[src/rtl/pwm_capture.sv]
`default_nettype none
// ============================================================================
//  Module      : pwm_capture
//  Description : Measures a PWM waveform (looped back from the scope pin or
//                from an external source). Reports high time and period in
//                units of enabled `tick` samples and publishes each complete
//                period with a one-cycle `valid` strobe.
//
//  Ports       : clk          - single clock, rising edge
//                reset        - synchronous, active-high, highest priority
//                tick         - sample enable for FSM and counter
//                pwm_in       - asynchronous PWM input under measurement
//                clr_ovf      - synchronous clear of the overflow flag
//                high_count   - high samples in the last complete period
//                period_count - samples from rise up to (excl.) next rise
//                valid        - one-clk strobe, counts updated same cycle
//                overflow     - sticky, a period/phase exceeded 2^CW-1
//
//  Revision    : 1.0 - initial release
// ============================================================================
module pwm_capture #(
    parameter int CW = 10
) (
    input  logic          clk,
    input  logic          reset,
    input  logic          tick,
    input  logic          pwm_in,
    input  logic          clr_ovf,
    output logic [CW-1:0] high_count,
    output logic [CW-1:0] period_count,
    output logic          valid,
    output logic          overflow
);

    localparam logic [CW-1:0] c_cnt_max = '1;
    localparam logic [CW-1:0] c_cnt_one = CW'(1);

    typedef enum logic [1:0] {
        ST_ARM       = 2'd0,
        ST_WAIT_RISE = 2'd1,
        ST_HIGH      = 2'd2,
        ST_LOW       = 2'd3
    } state_t;

    // ------------------------------------------------------------------
    // Registers
    // ------------------------------------------------------------------
    state_t        r_state;
    logic          r_sync_meta;
    logic          r_sync;
    logic          r_lvl;
    logic [CW-1:0] r_cnt;
    logic [CW-1:0] r_hi;
    logic [CW-1:0] r_high_count;
    logic [CW-1:0] r_period_count;
    logic          r_valid;
    logic          r_overflow;

    // ------------------------------------------------------------------
    // Next-state wires
    // ------------------------------------------------------------------
    state_t        w_state;
    logic          w_lvl;
    logic [CW-1:0] w_cnt;
    logic [CW-1:0] w_hi;
    logic [CW-1:0] w_high_count;
    logic [CW-1:0] w_period_count;
    logic          w_valid;
    logic          w_ovf_set;
    logic          w_overflow;
    logic          w_rise;
    logic          w_fall;
    logic          w_at_max;

    // Two-flop synchronizer. It is intentionally left out of reset so that
    // it keeps tracking the line level while reset is held; on release the
    // ARM state then sees the true level and rejects a pulse already in
    // progress instead of mistaking it for a fresh rising edge.
    always_ff @(posedge clk) begin
        r_sync_meta <= pwm_in;
        r_sync      <= r_sync_meta;
    end

    // Edges are only meaningful on sample cycles.
    assign w_rise   = tick & ~r_lvl &  r_sync;
    assign w_fall   = tick &  r_lvl & ~r_sync;
    assign w_at_max = (r_cnt == c_cnt_max);
    assign w_lvl    = tick ? r_sync : r_lvl;

    // ------------------------------------------------------------------
    // Next-state / output logic
    // ------------------------------------------------------------------
    always_comb begin
        w_state        = r_state;
        w_cnt          = r_cnt;
        w_hi           = r_hi;
        w_high_count   = r_high_count;
        w_period_count = r_period_count;
        w_valid        = 1'b0;
        w_ovf_set      = 1'b0;

        if (tick) begin
            case (r_state)
                ST_ARM: begin
                    // Wait for a low sample so a partial first pulse is
                    // never measured.
                    if (!r_sync) begin
                        w_state = ST_WAIT_RISE;
                    end
                end

                ST_WAIT_RISE: begin
                    // First rise only starts the count; no report yet.
                    if (w_rise) begin
                        w_cnt   = c_cnt_one;
                        w_state = ST_HIGH;
                    end
                end

                ST_HIGH: begin
                    // A rise cannot be seen here, so saturation always
                    // means the phase is too long.
                    if (w_at_max) begin
                        w_ovf_set = 1'b1;
                        w_state   = ST_ARM;
                    end else if (w_fall) begin
                        w_hi    = r_cnt;
                        w_cnt   = r_cnt + c_cnt_one;
                        w_state = ST_LOW;
                    end else begin
                        w_cnt = r_cnt + c_cnt_one;
                    end
                end

                ST_LOW: begin
                    // A rise at saturation is still a legal, maximal period,
                    // so the rise check comes before the saturation check.
                    if (w_rise) begin
                        w_period_count = r_cnt;
                        w_high_count   = r_hi;
                        w_valid        = 1'b1;
                        w_cnt          = c_cnt_one;
                        w_state        = ST_HIGH;
                    end else if (w_at_max) begin
                        w_ovf_set = 1'b1;
                        w_state   = ST_ARM;
                    end else begin
                        w_cnt = r_cnt + c_cnt_one;
                    end
                end

                default: begin
                    w_state = ST_ARM;
                end
            endcase
        end

        // A new overflow event wins over a simultaneous clear.
        if (w_ovf_set) begin
            w_overflow = 1'b1;
        end else if (clr_ovf) begin
            w_overflow = 1'b0;
        end else begin
            w_overflow = r_overflow;
        end
    end

    // ------------------------------------------------------------------
    // State register
    // ------------------------------------------------------------------
    always_ff @(posedge clk) begin
        if (reset) begin
            r_state        <= ST_ARM;
            r_lvl          <= 1'b0;
            r_cnt          <= '0;
            r_hi           <= '0;
            r_high_count   <= '0;
            r_period_count <= '0;
            r_valid        <= 1'b0;
            r_overflow     <= 1'b0;
        end else begin
            r_state        <= w_state;
            r_lvl          <= w_lvl;
            r_cnt          <= w_cnt;
            r_hi           <= w_hi;
            r_high_count   <= w_high_count;
            r_period_count <= w_period_count;
            r_valid        <= w_valid;
            r_overflow     <= w_overflow;
        end
    end

    assign high_count   = r_high_count;
    assign period_count = r_period_count;
    assign valid        = r_valid;
    assign overflow     = r_overflow;

endmodule
`default_nettype wire

[config.mk]
export PLATFORM = asap7
export DESIGN_NAME = pwm_capture
export DESIGN_NICKNAME = d
export VERILOG_FILES = /design/src/rtl/pwm_capture.sv
export SDC_FILE = /design/constraint.sdc
export NUM_CORES = 1
export LEC_CHECK = 0
export BUFFER_PORTS_ARGS = -buffer_cell BUFx2_ASAP7_75t_R
export CELL_PAD_IN_SITES_DETAIL_PLACEMENT = 1
export CELL_PAD_IN_SITES_GLOBAL_PLACEMENT = 2
export CORE_AREA = 1 1 11.7 11.9
export CORNER = TC
export DETAILED_ROUTE_END_ITERATION = 6
export DIE_AREA = 0 0 12.7 12.9
export PLACE_DENSITY_LB_ADDON = 0.1
export SYNTH_ARGS = -nofsm -noshare
export SYNTH_HDL_FRONTEND = slang
export SYNTH_SLANG_ARGS = --single-unit
[constraint.sdc]
# times in ps, capacitances in fF
create_clock -name clk -period 248 [get_ports clk]
set_input_delay 37.2 -clock clk [delete_from_list [all_inputs] [get_ports clk]]
set_output_delay 37.2 -clock clk [all_outputs]
set_load 0.5 [all_outputs]
### After elaboration in Yosys (flattened, before gate mapping)

Cells that the tools add are included.

* flip-flop bits (word level): 47
* logic and storage cells: 54
* output and inout bits: 22

* add/sub/neg operators: 1
* eq/ne operators: 8
* mux-type cells: 18
* reduce and logical (&&, ||, !) cells: 8
* bitwise gates (word level): 9

Operator list (count)
* $mux W10: 3
* $pmux W10 S3: 1
* $mux W2: 6
* $add A10 B1 Y10 const B: 1
* $eq A10 B10 Y1 const B: 1
* $pmux W2 S4: 1
* $mux W1: 6
* $ne A3 B3 Y1 const B: 2
* $reduce_and A3 Y1: 2
* $not A1 Y1: 5
* $reduce_and A5 Y1: 1
* $and A1 B1 Y1: 4
* $eq A2 B2 Y1 const B: 2
* $ne A2 B2 Y1 const B: 2
* $reduce_and A4 Y1: 1
* $reduce_bool A3 Y1: 1
* $reduce_or A3 Y1: 1
* $eq A2 B1 Y1 const B: 1
* $logic_not A2 Y1: 1
* $pmux W1 S2: 1
* $reduce_bool A2 Y1: 1

### Depth between registers and ports, before layout

Gate-level depths: netlist (run 1).

* word-level depth: 7
* depth in mapped cells: 7

### Least setup slack after synthesis (run 1)

OpenSTA, ideal clock, no wires.

* path kind: register to register
* start: reg r_cnt[4]
* end: reg r_overflow (netlist: overflow)
* clock period less this slack: 261.8 ps
* data arrival time: 240.7 ps
* stages on the path, launching flop included: 7
* required time: 227.0 ps
* slack: -13.8 ps
* library setup time: 21.0 ps
* cell sequence: DFFHQNx1 OR4x2 OR3x1 BUFx6f BUFx12f OR3x1 AOI21x1

* longest elaborated chain between the ends: 6

RTL lines
* start, declared: RTL line 52 `logic [CW-1:0] r_cnt;`
* start signal, assigned: RTL line 184 `r_cnt <= w_cnt;`
* $eq A10 B10 Y1 *: RTL line 87 `assign w_at_max = (r_cnt == c_cnt_max);`
* $mux W1 *: RTL line 123, 144
* $mux W1: RTL line 138 `if (w_rise) begin`
* $pmux W1 S2 *: RTL line 103 `case (r_state)`
* $mux W1 *: RTL line 102 `if (tick) begin`
* $mux W1 / $reduce_bool A2 Y1 (equally long branches)
* end signal, assigned: RTL line 189 `r_overflow <= w_overflow;`
* end, declared: RTL line 57 `logic r_overflow;`

Every way passes the cells marked *; elsewhere a longest branch is shown, timed or not.
A chain may end at the register's enable or synchronous reset.

### Final worst setup path (run 1)

* start: reg r_cnt[5]
* end: reg r_cnt[8]

* longest elaborated chain between the ends: 4

RTL lines
* $add A10 B1 Y10 / $eq A10 B10 Y1 (equally long branches)
* $mux W10 *: RTL line 123 `if (w_at_max) begin`
* $mux W10: RTL line 138
* $pmux W10 S3 *: RTL line 103

Marked as above.

==> out/qor.yml, run 1 <==
status: "finished clean"
yosys.area.top_type: "DFFHQNx1"
synth_seq_cells: 47
routed_wl_um: 638
ir_drop_mv: 3.034
worstSetupPathType: "reg -> reg"
htree_levels: 2
synthCells: 233
nets: 283
diodes: 0
grt_usage_pct: 4.990
timing.fmax_mhz: 4100
crit_path_start_kind: "register"
yosysMostFrequentCell: "DFFHQNx1"
grtUsagem4_pct: 1.443
grt_max_degree: 41
cts_tree: "built"
synth_cell_types: 32
fillers: 660
yosysTopAreaCellShare_pct: 44.03
p_comb_share_pct: 5.4
syn_area_per_cell_um2: 0.1336
antenna_left: 0
drc: 0
drt-initial-drc-count: 60
final_util_pct: 32.53
insertion_delay_ps: 58
worstPathMaxFanout: 5
dp_slack_ps: 5.632
dp_hpwl_um: 469.7
grt_util_m3_pct: 10.27
top_usage_layer: "M2"
ys_async_sr_fraction_pct: 0
post-route-period-util_pct: 98.35
cts.sinks: 47
ys.flop_type: "DFFHQNx1"
r2r.worst_path.cells: 5
grt_pass1_vias: 2068
die_h_um: 12.90
p_leak_uw: 0.03756
synthToLayoutAreaGrowth_pct: 20.05
synth_common_cells: "47 x DFFHQNx1, 44 x INVx1, 33 x OA211x2"
die_area_um2: 163.8
pwr-share-seq_pct: 60.4
io_pins: 27
hp-class: "in -> reg"
p_int_uw: 281.9
critical_path_required_ps: 304
clockBufferDepth: 2
p_sw_uw: 91.74
setup_viol: 0
syn_area_um2: 31.13
wl_per_cell_um: 1.777
cts_buffers: 5
syn-num-nets: 238
setup_slack_ps: 4.080
num_vias: 2092
yosys-top-cells-area: "DFFHQNx1 44%, OA211x2 12%, NAND2x1 6.7%"
end_kind: "register"
rows: 40
p_clk_share_pct: 34.2
arrival_ps: 300
power_density_nw_per_um2: 10000
drt_first_pass_iters: 2
timing_hold_violations_final: 0
initial_utilization_pct: 27.09
grt_pass1_wl_um: 1042
layout-drive-gt1-share_pct: 41.94
gp_congestion: 0.5109
worstMarginPinSlew_ps: 77.90
r2r_slack_ps: 4
overflow: 0
path_clk_slew_ps: 29
ys_warn_count: 1
cap_violations: 0
io_buffers: 26
final-max-slew-violation-count: 0
swShare_pct: 24.55
cts_root_buffer: "BUFx4"
core_area_um2: 114.9
skew_ps: 3.787
slew_headroom_pct: 75.66
final.min_clock_period_ps: 243.9
fp.dieW_um: 12.70
hold_depth: 3
grt_setup_unrepaired: "false"
total_power_uw: 373.7
grtUsagem2_pct: 10.97
via_per_inst: 5.827
yosysSeqAreaShare_pct: 44.03
==> state kept, by name, summed over array words and instances, names as in the netlist <==
name / cells
high_count: 10
period_count: 10
r_cnt: 10
r_hi: 10
r_state: 2
overflow: 1
r_lvl: 1
r_sync: 1
r_sync_meta: 1
valid: 1
==> final timing paths <==
path | from | end
setup reg to reg | r_cnt[5]$_SDFFE_PP0P_ | r_cnt[8]$_SDFFE_PP0P_
hold reg to reg | r_sync_meta$_DFF_P_ | r_sync$_DFF_P_
setup / recovery | r_cnt[5]$_SDFFE_PP0P_ | r_cnt[8]$_SDFFE_PP0P_
hold / removal | pwm_in | r_sync_meta$_DFF_P_
==> routing by layer <==
metal	routed length, µm	vias up
M3	318	44
M4	20	22
M5	20	0
M6	0	0
M7	0	-
M1	-	880
M2	278	1146
==> cell families (layout without fill, tap and decap cells) <==
group,Yosys count,count (layout),synth area share (%)
simple gates,64,64,19.63
flops,47,47,44.03
buf+inv,60,106,11.05
compound gates,62,62,25.29
==> critical path: stages (launching register included) <==
cell and delay [ps]:
DFFHQNx1 57, OR4x2 52, BUFx6f 23, OR2x2 26, OR5x1 46, OA211x2 37
==> cell type report <==
class	count	area, µm²	share of cell area [%]
flip-flops and latches	47	13.71	36.68
well taps	80	2.333	6.243
clock buffers	6	0.6269	1.678
clock inverters	2	0.1895	0.5072
repair buffers	54	4.578	12.25
inverters	44	1.939	5.189
multi-input cells	126	14.00	37.46
==> stage by stage <==
stage | std cells | hold WS, ps | TNS [ps] | area, µm²
finish | 359 | 10.15 | 0 | 37.37
global route | 359 | 6.789 | 0 | 37.37
CTS | 356 | 7.671 | 0 | 37.02
detailed placement | 344 | 42.94 | 0 | 35.91
global placement | 344 | 42.85 | 0 | 35.91
floorplan | 233 | 26.59 | -67.44 | 31.13
==> power by group through the flow <==
stage               clock network [µW]  registers, µW  logic, µW
global route                       140            226       21.5
global placement                     0            236       19.1
CTS                                133            226       20.1
finish                             128            226       20.2
floorplan                            0            236       13.7
detailed placement                   0            236       19.0
==> cell usage in the layout, fill, tap and decap left out, drive strengths merged, types with 5 or more instances in the layout <==
cell	Yosys	layout
INV	44	46
NOR2	5	5
AND3	8	8
OR4	6	6
BUF	16	60
AO21	9	9
NAND2	25	25
DFFHQN	47	47
OA211	33	33
==> what timing repair did <==
action	in CTS	in global routing
hold buffers	4	0
endpoints found under the setup margin	0	17
gates resized for setup	0	4
endpoints found under the hold margin	2	0
setup buffers	0	3
(Power assumes the default switching activity.)
==> inputs of run 2 (changes only) <==
==> config.mk (replaced) <==
export PLATFORM = asap7
export DESIGN_NAME = pwm_capture
export DESIGN_NICKNAME = d
export VERILOG_FILES = /design/src/rtl/pwm_capture.sv
export SDC_FILE = /design/constraint.sdc
export NUM_CORES = 1
export LEC_CHECK = 0
export BUFFER_PORTS_ARGS = -buffer_cell BUFx2_ASAP7_75t_R
export CORE_AREA = 1 1 11.7 11.9
export CORNER = TC
export DETAILED_ROUTE_END_ITERATION = 6
export DIE_AREA = 0 0 12.7 12.9
export SYNTH_ARGS = -nofsm -noshare
export SYNTH_HDL_FRONTEND = slang
export SYNTH_SLANG_ARGS = --single-unit
==> run 2 against run 1 <==
Compared with the run above: die area unchanged; critical path depth unchanged; first-iteration DRC count unchanged; clock power increased by 6%; final cell count decreased by 1.1%; global-route usage decreased by 0.83 points; highest routed layer unchanged.
==> out/qor.yml, run 2 (same netlist as run 1, synthesis figures left out) <==
status: "finished clean"  # unchanged
wl_per_cell_um: 1.546  # was 1.777 µm
p_sw_uw: 91.11  # was 91.74 µW
p_int_uw: 290.4  # was 281.9 µW
dp_hpwl_um: 402.7  # was 469.7 µm
final_area_um2: 37.18  # was 37.37 µm²
num_vias: 2083  # was 2,092
worstMarginPinSlew_ps: 64.94  # was 77.90 ps
routedLengthm2_um: 220  # was 278 µm
most-common-layout-cells: "47 x DFFHQNx1, 44 x INVx1, 33 x OA211x2"  # was 47 x DFFHQNx1, 43 x INVx1, 33 x OA211x2
drt_first_pass_iters: 3  # was 2
p_leak_uw: 0.03676  # was 0.03756 µW
routed_wl_um: 549  # was 638 µm
layout-drive-gt1-share_pct: 41.09  # was 41.94%
worstSetupPathType: "reg -> reg"  # unchanged
critical_path_required_ps: 303  # was 304 ps
grt_usage_pct: 4.158  # was 4.990%
routed.top_layer: "M5"  # unchanged
cts_buffers: 5  # unchanged
pwr-share-seq_pct: 59.2  # was 60.4%
diodes: 0  # unchanged
cts_root_buffer: "BUFx4"  # unchanged
antenna_left: 0  # unchanged
final-max-slew-violation-count: 0  # unchanged
post-route-period-util_pct: 99.54  # was 98.35%
route.m3.wl_um: 276  # was 318 µm
grt_max_degree: 41  # unchanged
fp.dieW_um: 12.70  # unchanged
whs_ps: 2.273  # was 10.15 ps
timing.fmax_mhz: 4051  # was 4100 MHz
rows: 40  # unchanged
timing_hold_violations_final: 0  # unchanged
cts_tree: "built"  # unchanged
nets: 279  # was 283
postPlaceCellArea_um2: 35.76  # was 35.91 µm²
hp-class: "in -> reg"  # unchanged
die_h_um: 12.90  # unchanged
cts.sinks: 47  # unchanged
final.min_clock_period_ps: 246.9  # was 243.9 ps
via_per_inst: 5.868  # was 5.827
grt_pass1_wl_um: 894  # was 1042 µm
initial_utilization_pct: 27.09  # unchanged
core_area_um2: 114.9  # unchanged
skew_ps: 3.150  # was 3.787 ps
io_pins: 27  # unchanged
final_util_pct: 32.36  # was 32.53%
wl_m4_um: 35  # was 20 µm
grt_setup_unrepaired: "true"  # was false
drc: 0  # unchanged
grt_pass1_vias: 1943  # was 2,068
insertion_delay_ps: 58  # about the same
p_clk_share_pct: 35.7  # was 34.2%
arrival_ps: 302  # was 300 ps
setup_viol: 0  # unchanged
path_clk_slew_ps: 28  # was 29 ps
final_common_cell: "DFFHQNx1"  # unchanged
overflow: 0  # unchanged
die_area_um2: 163.8  # unchanged
synthToLayoutAreaGrowth_pct: 19.44  # was 20.05%
total_power_uw: 381.6  # was 373.7 µW
power_density_nw_per_um2: 10260  # was 10,000 nW/µm²
htree_levels: 2  # unchanged
clockBufferDepth: 2  # unchanged
worstPathMaxFanout: 5  # unchanged
end_kind: "register"  # unchanged
io_buffers: 26  # unchanged
crit_path_start_kind: "register"  # unchanged
gp_congestion: 0.5848  # was 0.5109
swShare_pct: 23.88  # was 24.55%
ir_drop_mv: 3.661  # was 3.034 mV
placed_cells: 343  # was 344
drt-initial-drc-count: 60  # unchanged
slew_headroom_pct: 79.71  # was 75.66%
cap_violations: 0  # unchanged
p_comb_share_pct: 5.1  # was 5.4%
stdcell_count: 355  # was 359
[run 2: cell types whose count changed in the layout (fill, tap and decap cells not counted), sizes merged]
cell	previous run	this run
BUF	60	56
[run 2: timing repair]
action | CTS | global route
hold buffers | 3 | 0
endpoints found under the setup margin | 0 | 9
endpoints found under the hold margin | 2 | 0
gates resized for setup | 0 | 3
setup buffers | 0 | 1
[run 2: area by class of cell]
class,count,area [µm²]
repair buffers,50,4.155
clock inverters,2,0.1750
multi-input cells,126,14.17
clock buffers,6,0.7144
inverters,44,1.925
fillers,554,77.71
flip-flops and latches,47,13.71
well taps,80,2.333
[run 2: per-stage QoR]
| step | setup slack (ps) | setup TNS [ps] |
|---|---|---|
| 6_report | 1.144 | 0 |
| 5_1_grt | -3.076 | -17.24 |
| 4_1_cts | 1.970 | 0 |
| 3_5_place_dp | 6.977 | 0 |
| 3_3_place_gp | 8.266 | 0 |
| 2_1_floorplan | -10.96 | -67.44 |
[run 2: path summary, 6_finish.rpt]
path | slack, ps | cells past startpoint | from | end
worst min-delay path | 2 | 3 | clr_ovf | overflow$_SDFFE_PP0P_
worst min register to register | 42 | 1 | r_sync_meta$_DFF_P_ | r_sync$_DFF_P_
worst max register to register | 1 | 5 | r_cnt[5]$_SDFFE_PP0P_ | r_cnt[8]$_SDFFE_PP0P_
worst max-delay path | 1 | 5 | r_cnt[5]$_SDFFE_PP0P_ | r_cnt[8]$_SDFFE_PP0P_
[run 2: per-layer routing]
metal | vias to the layer above | global-route usage [%]
M1 | 872 | -
M2 | 1126 | 8.633
M3 | 65 | 8.695
M4 | 20 | 1.587
M5 | 0 | 1.312
M6 | 0 | 0
M7 | - | 0
[run 2: worst max-delay path: stages, from the launching register on]
cell	delay (ps)
DFFHQNx1	58
OR4x2	51
BUFx4f	24
OR2x2	26
OR5x1	46
OA211x2	37
[run 2: power groups by stage]
stage / clock network, µW / logic (µW) / registers, µW
4_1_cts: 138 / 19.0 / 226
6_report: 136 / 19.4 / 226
3_3_place_gp: 0 / 18.0 / 236
3_5_place_dp: 0 / 18.2 / 236
5_1_grt: 145 / 20.3 / 226
2_1_floorplan: 0 / 13.7 / 236
